## config.mk

```make
export PLATFORM = asap7
export DESIGN_NAME = disp_capture_flat
export DESIGN_NICKNAME = d
export VERILOG_FILES = /design/src/rtl/disp_capture_pkg.sv /design/src/rtl/disp_capture_if.sv /design/src/rtl/disp_cap_fifo.sv /design/src/rtl/disp_capture.sv /design/src/flat_wrapper.sv
export SDC_FILE = /design/constraint.sdc
export NUM_CORES = 1
export LEC_CHECK = 0
export ABC_AREA = 1
export BUFFER_PORTS_ARGS = -buffer_cell BUFx2_ASAP7_75t_R
export CAP_MARGIN = 20
export CORE_ASPECT_RATIO = 2
export CORE_MARGIN = 1
export CORE_UTILIZATION = 50
export CORNER = BC
export CTS_BUF_LIST = BUFx4_ASAP7_75t_R BUFx8_ASAP7_75t_R
export CTS_CLUSTER_SIZE = 28
export DETAILED_ROUTE_END_ITERATION = 8
export PLACE_DENSITY_LB_ADDON = 0.15
export SLEW_MARGIN = 20
export SYNTH_ARGS = -nofsm -noshare
export SYNTH_HDL_FRONTEND = slang
export SYNTH_SLANG_ARGS = --single-unit
```

## constraint.sdc

```tcl
# times in ps, capacitances in fF
create_clock -name clk -period 275 [get_ports clk]
set_clock_uncertainty 5 [all_clocks]
set_input_delay 55 -clock clk [delete_from_list [all_inputs] [get_ports clk]]
set_output_delay 55 -clock clk [all_outputs]
set_load 0.5 [all_outputs]
```

## src/rtl/disp_capture_pkg.sv

```systemverilog
// Shared types and constants for the display-stream capture block:
// FSM state encoding, colour packing width and pixel-limit helper.
package disp_capture_pkg;

  typedef enum logic [2:0] {
    ST_IDLE       = 3'd0,
    ST_WAIT_FRAME = 3'd1,
    ST_CAPTURE    = 3'd2,
    ST_DRAIN      = 3'd3,
    ST_DONE       = 3'd4
  } state_e;

  localparam int unsigned CHANNELS = 3;

  function automatic int unsigned pix_limit(input int unsigned w, input int unsigned h);
    return w * h;
  endfunction

endpackage

```

## src/rtl/disp_capture_if.sv

```systemverilog
// Display input bus plus the addressed write port of the capture block.
interface disp_capture_if #(
  parameter int BPC   = 5,
  parameter int CORDW = 16,
  parameter int ADDRW = 18
);
  logic signed [CORDW-1:0] disp_x;
  logic signed [CORDW-1:0] disp_y;
  logic                    disp_de;
  logic                    disp_frame;
  logic [BPC-1:0]          disp_r;
  logic [BPC-1:0]          disp_g;
  logic [BPC-1:0]          disp_b;

  // Write port: a beat moves on a clock edge with mem_valid && mem_ready.
  // Once mem_valid rises, mem_valid/mem_addr/mem_data hold until that beat
  // moves; mem_ready may be high at any time and alone has no effect.
  logic                    mem_valid;
  logic                    mem_ready;
  logic [ADDRW-1:0]        mem_addr;
  logic [3*BPC-1:0]        mem_data;

  modport master (
    input  disp_x, disp_y, disp_de, disp_frame, disp_r, disp_g, disp_b,
    input  mem_ready,
    output mem_valid, mem_addr, mem_data
  );

  modport slave (
    output disp_x, disp_y, disp_de, disp_frame, disp_r, disp_g, disp_b,
    output mem_ready,
    input  mem_valid, mem_addr, mem_data
  );
endinterface

```

## src/rtl/disp_cap_fifo.sv

```systemverilog
// First-word-fall-through FIFO: rdata shows the head whenever empty is low.
// A push into a full FIFO succeeds only when a pop happens in the same cycle.
module disp_cap_fifo #(
  parameter int WIDTH = 8,
  parameter int DEPTH = 16
) (
  input  logic                       clk,
  input  logic                       rst_n,
  input  logic                       push,
  input  logic [WIDTH-1:0]           wdata,
  input  logic                       pop,
  output logic [WIDTH-1:0]           rdata,
  output logic                       full,
  output logic                       empty,
  output logic [$clog2(DEPTH):0]     count
);
  localparam int AW = $clog2(DEPTH);

  logic [WIDTH-1:0] mem_q [DEPTH];
  logic [AW:0]      wr_ptr_q, wr_ptr_d;
  logic [AW:0]      rd_ptr_q, rd_ptr_d;
  logic             do_push, do_pop;

  // Pointers carry one extra wrap bit so full and empty are distinguishable.
  always_comb begin
    count    = wr_ptr_q - rd_ptr_q;
    empty    = (wr_ptr_q == rd_ptr_q);
    full     = (count == (AW+1)'(DEPTH));
    do_pop   = pop && !empty;
    do_push  = push && (!full || do_pop);
    wr_ptr_d = wr_ptr_q + (AW+1)'(do_push);
    rd_ptr_d = rd_ptr_q + (AW+1)'(do_pop);
    rdata    = mem_q[rd_ptr_q[AW-1:0]];
  end

  always_ff @(posedge clk or negedge rst_n) begin
    if (!rst_n) begin
      wr_ptr_q <= '0;
      rd_ptr_q <= '0;
    end else begin
      wr_ptr_q <= wr_ptr_d;
      rd_ptr_q <= rd_ptr_d;
    end
  end

  always_ff @(posedge clk) begin
    if (do_push) mem_q[wr_ptr_q[AW-1:0]] <= wdata;
  end

endmodule

```

## src/rtl/disp_capture.sv

```systemverilog
// Captures one frame of a rectangular pixel window on request and emits each
// pixel as an addressed write beat through a small FWFT FIFO.
module disp_capture
  import disp_capture_pkg::*;
#(
  parameter int BPC        = 5,
  parameter int CORDW      = 16,
  parameter int ADDRW      = 18,
  parameter int WIN_WIDTH  = 672,
  parameter int WIN_HEIGHT = 384,
  parameter int WIN_STARTX = 0,
  parameter int WIN_STARTY = 0,
  parameter int FIFO_DEPTH = 16
) (
  input  logic             clk,
  input  logic             rst_n,
  input  logic             arm,
  disp_capture_if.master   bus,
  output logic             busy,
  output logic             done,
  output logic             overflow,
  output state_e           dbg_state
);
  localparam int DW = int'(CHANNELS) * BPC;
  localparam int FW = ADDRW + DW;
  localparam int unsigned PIX_MAX = pix_limit(WIN_WIDTH, WIN_HEIGHT);
  localparam logic [ADDRW:0] CNT_MAX  = (ADDRW+1)'(PIX_MAX);
  localparam logic [ADDRW:0] LAST_IDX = (ADDRW+1)'(PIX_MAX - 1);
  localparam logic signed [CORDW:0] X_LO = (CORDW+1)'(WIN_STARTX);
  localparam logic signed [CORDW:0] X_HI = (CORDW+1)'(WIN_STARTX + WIN_WIDTH);
  localparam logic signed [CORDW:0] Y_LO = (CORDW+1)'(WIN_STARTY);
  localparam logic signed [CORDW:0] Y_HI = (CORDW+1)'(WIN_STARTY + WIN_HEIGHT);

  state_e                    state_q, state_d;
  logic [ADDRW:0]            count_q, count_d;
  logic                      overflow_q, overflow_d;
  logic signed [CORDW:0]     x_s, y_s;
  logic                      in_win, push_req, pop;
  logic [FW-1:0]             fifo_wdata, fifo_rdata;
  logic                      fifo_full, fifo_empty;
  logic [$clog2(FIFO_DEPTH):0] fifo_count;

  // Sign-extend one bit so the window bounds never overflow the compare.
  always_comb begin
    x_s        = {bus.disp_x[CORDW-1], bus.disp_x};
    y_s        = {bus.disp_y[CORDW-1], bus.disp_y};
    in_win     = bus.disp_de && (x_s >= X_LO) && (x_s < X_HI)
                             && (y_s >= Y_LO) && (y_s < Y_HI);
    push_req   = (state_q == ST_CAPTURE) && !bus.disp_frame && in_win
                 && (count_q != CNT_MAX);
    pop        = !fifo_empty && bus.mem_ready;
    fifo_wdata = {count_q[ADDRW-1:0], bus.disp_r, bus.disp_g, bus.disp_b};
  end

  disp_cap_fifo #(.WIDTH(FW), .DEPTH(FIFO_DEPTH)) u_fifo (
    .clk   (clk),
    .rst_n (rst_n),
    .push  (push_req),
    .wdata (fifo_wdata),
    .pop   (pop),
    .rdata (fifo_rdata),
    .full  (fifo_full),
    .empty (fifo_empty),
    .count (fifo_count)
  );

  always_ff @(posedge clk or negedge rst_n) begin
    if (!rst_n) state_q <= ST_IDLE;
    else        state_q <= state_d;
  end

  always_comb begin
    state_d = state_q;
    case (state_q)
      ST_IDLE:       if (arm) state_d = ST_WAIT_FRAME;
      ST_WAIT_FRAME: if (bus.disp_frame) state_d = ST_CAPTURE;
      ST_CAPTURE: begin
        if (bus.disp_frame)                          state_d = ST_DRAIN;
        else if (push_req && (count_q == LAST_IDX)) state_d = ST_DRAIN;
      end
      ST_DRAIN:      if (fifo_count == '0) state_d = ST_DONE;
      ST_DONE:       state_d = ST_IDLE;
      default:       state_d = ST_IDLE;
    endcase
  end

  // The address counter advances even when the FIFO drops the pixel.
  always_comb begin
    count_d    = count_q;
    overflow_d = overflow_q;
    if ((state_q == ST_IDLE) && arm) begin
      count_d    = '0;
      overflow_d = 1'b0;
    end else if (push_req) begin
      count_d = count_q + 1'b1;
      if (fifo_full && !pop) overflow_d = 1'b1;
    end
  end

  always_ff @(posedge clk or negedge rst_n) begin
    if (!rst_n) begin
      count_q    <= '0;
      overflow_q <= 1'b0;
    end else begin
      count_q    <= count_d;
      overflow_q <= overflow_d;
    end
  end

  always_comb begin
    busy          = (state_q != ST_IDLE);
    done          = (state_q == ST_DONE);
    overflow      = overflow_q;
    dbg_state     = state_q;
    bus.mem_valid = !fifo_empty;
    bus.mem_addr  = fifo_empty ? '0 : fifo_rdata[FW-1:DW];
    bus.mem_data  = fifo_empty ? '0 : fifo_rdata[DW-1:0];
  end

endmodule

```

## src/flat_wrapper.sv

```systemverilog
// flat-port wrapper written by rule: the top's interface ports become plain ports
module disp_capture_flat import disp_capture_pkg::*;
#(
  parameter int BPC        = 5,
  parameter int CORDW      = 16,
  parameter int ADDRW      = 18,
  parameter int WIN_WIDTH  = 672,
  parameter int WIN_HEIGHT = 384,
  parameter int WIN_STARTX = 0,
  parameter int WIN_STARTY = 0,
  parameter int FIFO_DEPTH = 16
)
  (clk, rst_n, arm, busy, done, overflow, dbg_state, bus_disp_x, bus_disp_y, bus_disp_de, bus_disp_frame, bus_disp_r, bus_disp_g, bus_disp_b, bus_mem_ready, bus_mem_valid, bus_mem_addr, bus_mem_data);
  disp_capture_if #(.BPC(BPC), .CORDW(CORDW), .ADDRW(ADDRW)) bus_i ();
  input  logic clk;
  input  logic rst_n;
  input  logic arm;
  output logic busy;
  output logic done;
  output logic overflow;
  output state_e dbg_state;
  input wire logic [$bits(bus_i.disp_x)-1:0] bus_disp_x;
  input wire logic [$bits(bus_i.disp_y)-1:0] bus_disp_y;
  input wire logic [$bits(bus_i.disp_de)-1:0] bus_disp_de;
  input wire logic [$bits(bus_i.disp_frame)-1:0] bus_disp_frame;
  input wire logic [$bits(bus_i.disp_r)-1:0] bus_disp_r;
  input wire logic [$bits(bus_i.disp_g)-1:0] bus_disp_g;
  input wire logic [$bits(bus_i.disp_b)-1:0] bus_disp_b;
  input wire logic [$bits(bus_i.mem_ready)-1:0] bus_mem_ready;
  output wire logic [$bits(bus_i.mem_valid)-1:0] bus_mem_valid;
  output wire logic [$bits(bus_i.mem_addr)-1:0] bus_mem_addr;
  output wire logic [$bits(bus_i.mem_data)-1:0] bus_mem_data;
  assign bus_i.disp_x = bus_disp_x;
  assign bus_i.disp_y = bus_disp_y;
  assign bus_i.disp_de = bus_disp_de;
  assign bus_i.disp_frame = bus_disp_frame;
  assign bus_i.disp_r = bus_disp_r;
  assign bus_i.disp_g = bus_disp_g;
  assign bus_i.disp_b = bus_disp_b;
  assign bus_i.mem_ready = bus_mem_ready;
  assign bus_mem_valid = bus_i.mem_valid;
  assign bus_mem_addr = bus_i.mem_addr;
  assign bus_mem_data = bus_i.mem_data;
  disp_capture #(.BPC(BPC), .CORDW(CORDW), .ADDRW(ADDRW), .WIN_WIDTH(WIN_WIDTH), .WIN_HEIGHT(WIN_HEIGHT), .WIN_STARTX(WIN_STARTX), .WIN_STARTY(WIN_STARTY), .FIFO_DEPTH(FIFO_DEPTH)) u_core (.clk(clk), .rst_n(rst_n), .arm(arm), .bus(bus_i), .busy(busy), .done(done), .overflow(overflow), .dbg_state(dbg_state));
endmodule
```

# Word-level counts from Yosys, hierarchy flattened
# Memory sizes are Yosys's and may differ from the RTL's.
# Cells that the tools add are included.
[totals] register_bits=33 ram_bits=528 mem_count=1
[classes] add_sub_neg=4 n_lt_le_gt_ge=4 n_eq_ne=12 n_mux=15 reduce_logical=25
[mem_list] name="u_core.u_fifo.mem_q" words=16 word_bits=33 rd=1 rd_clocked_by_memory_dff=0 write_ports=1 line_no="disp_cap_fifo.sv:19" text="logic [WIDTH-1:0] mem_q [DEPTH];"
[op_table] op="19-bit 2-to-1 mux" n=2
[op_table] op="16-bit by 1-bit >= comparator with 1-bit output, second input constant" n=2
[op_table] op="19-bit by 1-bit adder with 19-bit output, second input constant" n=1
[op_table] op="19-bit by 18-bit equality test with 1-bit output, second input constant" n=1
[op_table] op="19-bit by 18-bit != test with 1-bit output, second input constant" n=1
[op_table] op="18-bit 2-to-1 mux" n=1
[op_table] op="16-bit by 10-bit less-than comparator with 1-bit output, second input constant" n=1
[op_table] op="16-bit by 11-bit less-than comparator with 1-bit output, second input constant" n=1
[op_table] op="15-bit 2-to-1 mux" n=1
[op_table] op="3-bit 2-to-1 mux" n=5
[op_table] op="1-bit logical AND" n=13
[op_table] op="3-bit one-hot mux with 4 select lines" n=1
[op_table] op="5-bit by 1-bit adder with 5-bit output" n=2
[op_table] op="3-bit by 2-bit equality test with 1-bit output, second input constant" n=2
[op_table] op="5-bit equality test" n=1
[op_table] op="5-bit equality test, second input constant" n=1
[op_table] op="5-bit zero test" n=1
[op_table] op="1-bit 2-to-1 mux" n=5
[op_table] op="5-bit subtractor" n=1
[op_table] op="1-bit zero test" n=4
[op_table] op="2-bit != test, second input constant" n=2
[op_table] op="4-bit AND reduction" n=1
[op_table] op="2-bit nonzero test" n=2
[op_table] op="3-bit by 1-bit equality test with 1-bit output, second input constant" n=1
[op_table] op="7 further kinds" n=7

# Longest topological paths before layout
# Gate-level depths: netlist of the first run.
[logic_depth] ltp_word=11 ltp_mapped=13 mapped_depth_nobuf=12

# By module
# Synthesis of the first run repeated with hierarchy kept, for this count alone.
[hier_totals] cells_unflattened=4147 hier_area_um2=511.189
[by_module_without_submodules] module="disp_cap_fifo" n_inst=1 cells_each=3866 area_per_inst_um2=477.597
[by_module_without_submodules] module="disp_capture" n_inst=1 cells_each=281 area_per_inst_um2=33.592

# Least setup slack after synthesis of the first run
# No wires, ideal clock.
[synth_path] kind="reg-to-reg" from="register u_core.u_fifo.wr_ptr_q[1]" to="memory u_core.u_fifo.mem_q[2][0] in the netlist's numbering" setup_ps=15.3 arrival_ps=252.3 required_time_ps=254.7 setup_slack_ps=2.4 path_stages_with_launch=13 path_buffers=3 path_cell_list="DFFASRHQNx1 -> BUFx6f -> INVx6 -> NAND2x1 -> OAI21x1 -> NAND2x1 -> NAND3x1 -> AOI21x1 -> NOR3x1 -> BUFx3 -> BUFx2 -> AO21x1 -> NAND2x2"
[synth_via] elab_chain_cells=8 elab_cells_between_ends=11
[synth_rtl] element="start, declared" line_no="disp_cap_fifo.sv:20" text="logic [AW:0] wr_ptr_q, wr_ptr_d;"
[synth_rtl] element="start signal, assigned" line_no="disp_cap_fifo.sv:41" text="wr_ptr_q <= wr_ptr_d;"
[synth_rtl] element="parallel branches: the longest is 8 deep, another holds 5-bit subtractor"
[synth_rtl] element="end, declared" line_no="disp_cap_fifo.sv:19"
# Several ways; the timed one is not identified.

# Final worst setup path of the first run
[layout_path] from="register u_core.u_fifo.rd_ptr_q[0]" to="output port bus_mem_addr[16]"
[layout_via] elab_chain_cells=2 elab_cells_between_ends=3
[layout_rtl] element="start, declared" line_no="disp_cap_fifo.sv:21" text="logic [AW:0] rd_ptr_q, rd_ptr_d;"
[layout_rtl] element="start signal, assigned" line_no="disp_cap_fifo.sv:42" text="rd_ptr_q <= rd_ptr_d;"
[layout_rtl] element="memory 16 x 33 bit or 5-bit equality test (tied branches)"
[layout_rtl] element="18-bit 2-to-1 mux (*)" line_no="disp_capture.sv:116" text="bus.mem_addr = fifo_empty ? '0 : fifo_rdata[FW-1:DW];"
[layout_rtl] element="end, declared" line_no="flat_wrapper.sv:31" text="output wire logic [$bits(bus_i.mem_addr)-1:0] bus_mem_addr;"
# Every way passes the cells marked *; elsewhere a longest branch is shown, timed or not.

==> metrics.txt, run 1 <==
# TYPE chip_impl_metric gauge
chip_impl_metric{name="antenna_violating_nets_post_route",unit=""} 0
chip_impl_metric{name="setup_ws",unit="ps"} -85.2
chip_impl_metric{name="yosys_warnings",unit=""} 1
chip_impl_metric{name="syn_area_per_cell",unit="um^2"} 0.123
chip_impl_info{name="synth_comb_area_leader",value="simple AND/OR/NAND/NOR gates"} 1
chip_impl_metric{name="synth_largest_type_area_fraction",unit=""} 0.325
chip_impl_metric{name="clkLatencyLatePin",unit="ps"} 73
chip_impl_info{name="master_cell_of_the_clock_root_buffer",value="BUFx8"} 1
chip_impl_metric{name="power.density_cell_area",unit="nW/um^2"} 19400
chip_impl_metric{name="seqCellArea",unit="um^2"} 166
chip_impl_metric{name="dr.pass1.iters",unit=""} 4
chip_impl_metric{name="dieWidth",unit="um"} 23.8
chip_impl_metric{name="timing.hold.ws",unit="ps"} 2.18
chip_impl_metric{name="max_freq",unit="MHz"} 2780
chip_impl_info{name="leading_cell_types_by_total_area_after_synthesis",value="DFFHQNx1 (33%), AO21x1 (19%), NAND2x1 (15%), NAND3x1 (9.3%), OAI21x1 (6.9%)"} 1
chip_impl_metric{name="totalWireLength",unit="mm"} 13.0
chip_impl_info{name="run_status",value="finished with violations"} 1
chip_impl_metric{name="antenna-diode-count",unit=""} 0
chip_impl_metric{name="dpl.cell_count",unit=""} 4242
chip_impl_metric{name="max_cap_viol_count",unit=""} 0
chip_impl_metric{name="die_area",unit="um^2"} 1080
chip_impl_metric{name="detail_route.wl_per_cell",unit="um"} 2.91
chip_impl_metric{name="largest_net_degree_at_the_start_of_global_routing",unit=""} 74
chip_impl_metric{name="final-setup-viol-count",unit=""} 561
chip_impl_metric{name="timing.critical_path.fanout_max",unit=""} 11
chip_impl_metric{name="gpl.final_weighted_congestion",unit=""} 0.572
chip_impl_metric{name="globalRouteTotalUtil",unit=""} 0.141
chip_impl_metric{name="initial_core_util",unit=""} 0.504
chip_impl_metric{name="final_min_period_over_clock_period",unit=""} 1.31
chip_impl_metric{name="placement_rows",unit=""} 160
chip_impl_metric{name="finalHoldViolCount",unit=""} 0
chip_impl_info{name="cts_tree",value="done"} 1
chip_impl_metric{name="tightest_slew",unit="ps"} 173
chip_impl_info{name="hold_class",value="primary input to asynchronous set/reset pin"} 1
chip_impl_info{name="synth_top_area_cell",value="DFFHQNx1"} 1
chip_impl_metric{name="synth-seq-cells",unit=""} 561
chip_impl_metric{name="die_h",unit="um"} 45.5
chip_impl_metric{name="drt_iter0_drc",unit=""} 597
chip_impl_metric{name="power.ir.vdd_worst",unit="uV"} 8310
chip_impl_metric{name="cts_sinks",unit=""} 561
chip_impl_metric{name="number_of_buffers_added_by_the_clock_tree_synthesis_step",unit=""} 59
chip_impl_metric{name="post_synthesis_share_of_cell_area_spent_on_full_adders_half_adders_and_majority_gates",unit=""} 0
chip_impl_metric{name="wire_length_of_the_first_global_routing_pass",unit="mm"} 18.8
chip_impl_info{name="ys_dominant_reg_cell",value="DFFHQNx1"} 1
chip_impl_metric{name="synth-compound-area-share",unit=""} 0.266
chip_impl_metric{name="synthesis.area",unit="um^2"} 473
chip_impl_info{name="worst_setup_path_end_kind",value="output pin"} 1
chip_impl_metric{name="clkSlewWorstSetupHoldPaths",unit="ps"} 13
chip_impl_metric{name="vias_in_the_first_global_route",unit=""} 31600
chip_impl_metric{name="average_via_count_per_standard_cell",unit=""} 7.82
chip_impl_metric{name="placement.io_buffers",unit=""} 80
chip_impl_metric{name="detailroute.via_count",unit=""} 35000
chip_impl_metric{name="power_leakage",unit="nW"} 412
chip_impl_metric{name="final.fill_count",unit=""} 5052
chip_impl_info{name="failed_checks",value="setup timing"} 1
chip_impl_metric{name="drc",unit=""} 0
chip_impl_metric{name="globalRouteOverflowTotal",unit=""} 0
chip_impl_metric{name="finalCriticalPeriod",unit="ps"} 360
chip_impl_info{name="rsz_0062_raised_after_global_routing",value="yes"} 1
chip_impl_metric{name="cp.required",unit="ps"} 215
chip_impl_metric{name="multiInputGateArea",unit="um^2"} 269
chip_impl_metric{name="final_slew_viol_count",unit=""} 0
chip_impl_metric{name="nNetsFinal",unit=""} 4171
chip_impl_metric{name="io-pin-count",unit=""} 93
chip_impl_metric{name="post_synth_inst_count",unit=""} 3831
chip_impl_metric{name="fin_setup_tns",unit="ps"} -12086
chip_impl_metric{name="final_cell_count_no_fill",unit=""} 4479
chip_impl_metric{name="drive_gt1_frac",unit=""} 0.212
chip_impl_metric{name="xor_xnor_fraction_of_synth_area",unit=""} 0.00512
chip_impl_metric{name="core-area",unit="um^2"} 938
chip_impl_metric{name="area_share_of_and_or_nand_nor_cells_after_synthesis",unit=""} 0.284
chip_impl_info{name="setup.worst_path.class",value="register to output pin"} 1
chip_impl_metric{name="yosysSeqAreaShare",unit=""} 0.352
chip_impl_info{name="setup.worst_path.start_class",value="register"} 1
chip_impl_metric{name="total_half_perimeter_wirelength_after_legalization_and_detailed_placement",unit="mm"} 7.84
chip_impl_metric{name="area_growth",unit="%"} 17.0
chip_impl_metric{name="slew-limit-headroom",unit=""} 0.460
chip_impl_metric{name="cp_data_arrival_time",unit="ps"} 300
chip_impl_metric{name="cts_buffer_depth",unit=""} 3
chip_impl_metric{name="synth-async-reset-ratio",unit=""} 0.0588
chip_impl_metric{name="htreeDepth",unit=""} 2
chip_impl_metric{name="post_synth_num_cell_types",unit=""} 36
[synthesized netlist by cell type, types with 5 or more instances]
master	n
DFFHQNx1	528
AND2x2	15
NAND3x1	273
NOR2x2	11
NAND2x1	787
BUFx3	73
NAND2x2	63
BUFx4f	19
OAI21x1	278
INVx1	314
DFFASRHQNx1	33
AOI21x1	42
AO21x1	1002
NOR2x1	58
XOR2x2	11
BUFx2	252
NOR3x1	5
AND4x1	7
BUFx6f	13
AND3x1	18
[stage by stage]
stage           util  area, um^2  setup slack, ps  power, mW
2_1_floorplan      -         475             2.37       6.71
3_3_place_gp   0.532         499            -22.2       7.82
3_5_place_dp   0.532         499            -24.1       7.83
4_1_cts        0.579         543            -85.0       10.5
5_1_grt        0.590         554            -93.9       11.0
6_report       0.590         554            -85.2       10.8
[report_power, final]
| group | leakage [nW] | switching [mW] | internal [mW] |
|---|---|---|---|
| clock network | 13.3 | 1.14 | 1.41 |
| logic | 319 | 2.45 | 2.67 |
| registers | 79.7 | 0.0271 | 3.05 |
[worst paths after layout]
path	start	endpoint	slack [ps]	depth (start not counted)
max	u_core.u_fifo.rd_ptr_q[0]	bus_mem_addr[16]	-85	10
min	rst_n	u_core.count_q[4]	2	2
max reg2reg	u_core.u_fifo.rd_ptr_q[0]	u_core.u_fifo.mem_q[2][28]	-31	15
min reg2reg	u_core.u_fifo.mem_q[11][19]	u_core.u_fifo.mem_q[11][19]	37	3
max in group asynchronous	rst_n	u_core.count_q[3]	215	3
min in group clk	bus_disp_frame	u_core.dbg_state[1]	15	6
[routing by layer]
layer,wire length (um),global-route usage,up-vias,share of wire
M1,-,-,13000,-
M4,1210,0.0188,144,0.093
M7,0,0.000255,-,0
M3,7210,0.328,2026,0.55
M5,215,0.0196,0,0.017
M2,4380,0.309,19800,0.34
M6,0,0,0,0
[placed cells by master (no fill, tap or decap), drive strengths merged]
cell,n
XNOR2,4
AOI21,42
TIEHI,33
NAND2,850
AND3,18
OR3,1
INV,328
DFFASRHQN,33
BUF,650
NOR2,69
AO21,1002
DFFHQN,528
AND4,7
OA21,2
AND2,15
OAI21,278
OR4,2
NAND3,275
OA211,2
AOI211,2
NOR3,7
XOR2,11
[area by class of cell]
| type | instances | area share |
|---|---|---|
| multi-input cells | 2587 | 0.485 |
| flip-flops and latches | 561 | 0.301 |
| clock inverters | 8 | 0.000922 |
| repair buffers | 556 | 0.140 |
| tie cells | 33 | 0.00261 |
| inverters | 320 | 0.0260 |
| clock buffers | 94 | 0.0275 |
| well taps | 320 | 0.0169 |
[critical path, cell delays in order (launching register included)]
cell and delay (ps):
DFFASRHQNx1 48, BUFx6f 18, INVx6 7, BUFx6f 17, BUFx6f 26, BUFx3 17, AO21x1 14, AO21x1 15
AO21x1 18, AOI21x1 11, BUFx2 15
[sequential cells by signal, summed over array words and instances, names as in the netlist]
name / cells
u_core.u_fifo.mem_q: 528
u_core.overflow: 1
u_core.u_fifo.wr_ptr_q: 5
u_core.dbg_state: 3
u_core.count_q: 19
u_core.u_fifo.rd_ptr_q: 5
[what timing repair did]
| action | CTS | global route |
|---|---|---|
| hold buffers | 3 | 0 |
| endpoints found under the hold margin | 34 | 0 |
| setup buffers | 60 | 33 |
| cloned | 40 | 16 |
| endpoints found under the setup margin | 468 | 564 |
| pin swaps | 196 | 222 |
| resized for setup | 337 | 145 |
[logic make-up (layout without fill, tap and decap cells)]
family,count (synthesis),in the layout
buffers and inverters,682,978
flip-flops,561,561
other,1,33
AND/OR/NAND/NOR,1244,1244
XOR/XNOR,15,15
AO/OA/AOI/OAI,1328,1328
Power figures use the tool's default switching activity.
==> run 2: changes to the inputs <==
--- a/config.mk
+++ b/config.mk
@@ -20,3 +20,4 @@
 export SYNTH_ARGS = -nofsm -noshare
 export SYNTH_HDL_FRONTEND = slang
 export SYNTH_SLANG_ARGS = --single-unit
+export TNS_END_PERCENT = 10
==> run 2 against run 1 <==
  * The run still ends with setup timing unresolved
  * Via count is 1.5% lower
  * Largest power group unchanged
  * Critical path type unchanged
  * Largest cell class unchanged
  * Maximum frequency grew 1.1%
  * Routed wire length decreased by 3.6%
  * Clock-buffer cell count stayed put
  * Power fell by 1.4%
  * Critical path depth fell by 1
==> metrics.txt, run 2 (same netlist as run 1, synthesis figures left out) <==
# TYPE chip_impl_metric gauge
chip_impl_info{name="run_status",value="finished with violations"} 1
chip_impl_info{name="failed_checks",value="setup timing"} 1
chip_impl_metric{name="tightest_slew",unit="ps"} 173
chip_impl_metric{name="final_cell_count_no_fill",unit=""} 4415
chip_impl_metric{name="cp_slowest_stage_delay",unit="ps"} 48
chip_impl_info{name="crit_chain",value="BUFx6f > BUFx6f > BUFx12f > AO21x1 > AO21x1 > AO21x1 > AO21x1 > AOI21x1 > BUFx3"} 1
chip_impl_metric{name="average_via_count_per_standard_cell",unit=""} 7.81
chip_impl_metric{name="die_area",unit="um^2"} 1080
chip_impl_metric{name="detail_route.wl_per_cell",unit="um"} 2.84
chip_impl_metric{name="cp.required",unit="ps"} 215
chip_impl_metric{name="nNetsFinal",unit=""} 4107
chip_impl_metric{name="timing.reg2reg.worst_path_depth",unit=""} 14
chip_impl_metric{name="drt_iter0_drc",unit=""} 515
chip_impl_metric{name="setup_ws",unit="ps"} -81.1
chip_impl_metric{name="placement_rows",unit=""} 160
chip_impl_metric{name="io-pin-count",unit=""} 93
chip_impl_info{name="cpMostUsedCell",value="AO21x1"} 1
chip_impl_metric{name="power_leakage",unit="nW"} 370
chip_impl_metric{name="antenna_violating_nets_post_route",unit=""} 0
chip_impl_metric{name="place_worst_setup_slack",unit="ps"} -24.1
chip_impl_metric{name="dr.pass1.iters",unit=""} 4
chip_impl_metric{name="dieWidth",unit="um"} 23.8
chip_impl_metric{name="worst-path-stages",unit=""} 9
chip_impl_info{name="critical_path.slowest_cell",value="DFFASRHQNx1"} 1
chip_impl_metric{name="drive_gt1_frac",unit=""} 0.179
chip_impl_info{name="reg2reg_to",value="u_core.u_fifo.mem_q[2][10]"} 1
chip_impl_metric{name="timing.critical_path.fanout_max",unit=""} 24
chip_impl_metric{name="cp_data_arrival_time",unit="ps"} 296
chip_impl_metric{name="antenna-diode-count",unit=""} 0
chip_impl_metric{name="finalHoldViolCount",unit=""} 0
chip_impl_info{name="regToRegStartpoint",value="u_core.u_fifo.rd_ptr_q[0]"} 1
chip_impl_metric{name="final_min_period_over_clock_period",unit=""} 1.30
chip_impl_info{name="hold_class",value="primary input to asynchronous set/reset pin"} 1
chip_impl_metric{name="vias_in_the_first_global_route",unit=""} 31200
chip_impl_metric{name="number_of_buffers_added_by_the_clock_tree_synthesis_step",unit=""} 59
chip_impl_metric{name="area_growth",unit="%"} 12.1
chip_impl_info{name="setup.worst_path.start_class",value="register"} 1
chip_impl_metric{name="wire_length_of_the_first_global_routing_pass",unit="mm"} 18.3
chip_impl_metric{name="core-area",unit="um^2"} 938
chip_impl_metric{name="finalCriticalPeriod",unit="ps"} 356
chip_impl_metric{name="power.density_cell_area",unit="nW/um^2"} 20000
chip_impl_info{name="cts_tree",value="done"} 1
chip_impl_metric{name="fin_setup_tns",unit="ps"} -9126
chip_impl_metric{name="cts_buffer_depth",unit=""} 3
chip_impl_metric{name="r2r_slack",unit="ps"} -25
chip_impl_metric{name="detailed_place.area",unit="um^2"} 499
chip_impl_metric{name="post-route-util",unit=""} 0.566
chip_impl_metric{name="finalInstanceArea",unit="um^2"} 531
chip_impl_metric{name="detailroute.via_count",unit=""} 34500
chip_impl_info{name="timing.critical_path.max_delay_family",value="compound AO/OA/AOI/OAI gates"} 1
chip_impl_info{name="rsz_0062_raised_after_global_routing",value="yes"} 1
chip_impl_info{name="setup.worst_path.class",value="register to output pin"} 1
chip_impl_info{name="start_point_of_the_critical_path",value="u_core.u_fifo.rd_ptr_q[0]"} 1
chip_impl_metric{name="gpl.final_weighted_congestion",unit=""} 0.572
chip_impl_info{name="critPathCapture",value="bus_mem_addr[5]"} 1
chip_impl_metric{name="die_h",unit="um"} 45.5
chip_impl_info{name="master_cell_of_the_clock_root_buffer",value="BUFx8"} 1
chip_impl_metric{name="power.ir.vdd_worst",unit="uV"} 8200
chip_impl_metric{name="clkSlewWorstSetupHoldPaths",unit="ps"} 13
chip_impl_metric{name="globalRouteTotalUtil",unit=""} 0.136
chip_impl_metric{name="initial_core_util",unit=""} 0.504
chip_impl_metric{name="drc",unit=""} 0
chip_impl_metric{name="htreeDepth",unit=""} 2
chip_impl_info{name="worst_setup_path_end_kind",value="output pin"} 1
chip_impl_metric{name="clkLatencyLatePin",unit="ps"} 72
chip_impl_metric{name="slew-limit-headroom",unit=""} 0.459
chip_impl_metric{name="total_half_perimeter_wirelength_after_legalization_and_detailed_placement",unit="mm"} 7.84
chip_impl_info{name="top_library_cells_by_usage_in_the_layout_fill_and_taps_aside",value="AO21x1 (1,002), NAND2x1 (780), DFFHQNx1 (528)"} 1
chip_impl_metric{name="totalWireLength",unit="mm"} 12.5
chip_impl_metric{name="dpl.cell_count",unit=""} 4242
chip_impl_metric{name="globalRouteOverflowTotal",unit=""} 0
chip_impl_metric{name="max_cap_viol_count",unit=""} 0
chip_impl_metric{name="final_slew_viol_count",unit=""} 0
chip_impl_metric{name="max_freq",unit="MHz"} 2810
chip_impl_metric{name="placement.io_buffers",unit=""} 80
chip_impl_metric{name="largest_reg_flops",unit=""} 528
chip_impl_metric{name="final-setup-viol-count",unit=""} 542
chip_impl_metric{name="cp.buffers_inverters",unit=""} 4
chip_impl_info{name="layout_commonest_cell",value="AO21x1"} 1
chip_impl_metric{name="cts_sinks",unit=""} 561
chip_impl_metric{name="largest_net_degree_at_the_start_of_global_routing",unit=""} 74
[run 2: metrics by stage]
step | power [mW] | hold slack (ps)
floorplan | 6.71 | 33.1
global placement | 7.82 | 37.4
detailed placement | 7.83 | 37.7
CTS | 10.5 | 0.543
global route | 10.9 | 3.13
finish | 10.6 | 3.01
[run 2: layout make-up]
cell class	count	area [um^2]
Fill cell	5167	407
Multi-Input combinational cell	2587	264
Sequential cell	561	166
Timing Repair Buffer	492	59.0
Clock buffer	94	15.2
Inverter	320	14.4
Tap cell	320	9.33
Tie cell	33	1.44
Clock inverter	8	0.510
[run 2: what timing repair did]
item	4_1_cts	5_1_grt
hold endpoints to repair	34	0
setup buffers	21	31
gates cloned	10	10
hold buffers	3	0
gates resized for setup	97	70
pin swaps	79	64
setup endpoints to repair	468	562
[run 2: how the worst min path moves through the flow]
stage | startpoint | endpoint | slack [ps] | depth (start not counted)
2_1_floorplan | rst_n | u_core.count_q[0] | 33 | 0
5_1_grt | rst_n | u_core.count_q[4] | 3 | 2
3_3_place_gp | u_core.u_fifo.mem_q[11][24] | u_core.u_fifo.mem_q[11][24] | 37 | 3
6_report | rst_n | u_core.count_q[4] | 3 | 2
3_5_place_dp | u_core.u_fifo.mem_q[7][29] | u_core.u_fifo.mem_q[7][29] | 38 | 3
4_1_cts | rst_n | u_core.count_q[4] | 0.5 | 2
[run 2: per-layer routing]
layer  part of all wire  GRT usage  routed length [um]  up-vias
M7                    0          0                   0        -
M2                 0.35      0.300                4330    19600
M6                    0          0                   0        0
M3                 0.55      0.316                6940     1812
M4                0.086     0.0182                1080      143
M5                0.016     0.0177                 200        0
M1                    -          -                   -    12900
[run 2: report_power, final]
group	internal, mW	switching [mW]	leakage, nW
combinational	2.58	2.40	277
sequential	3.05	0.0270	79.7
clock	1.41	1.13	13.3
total	7.05	3.56	370
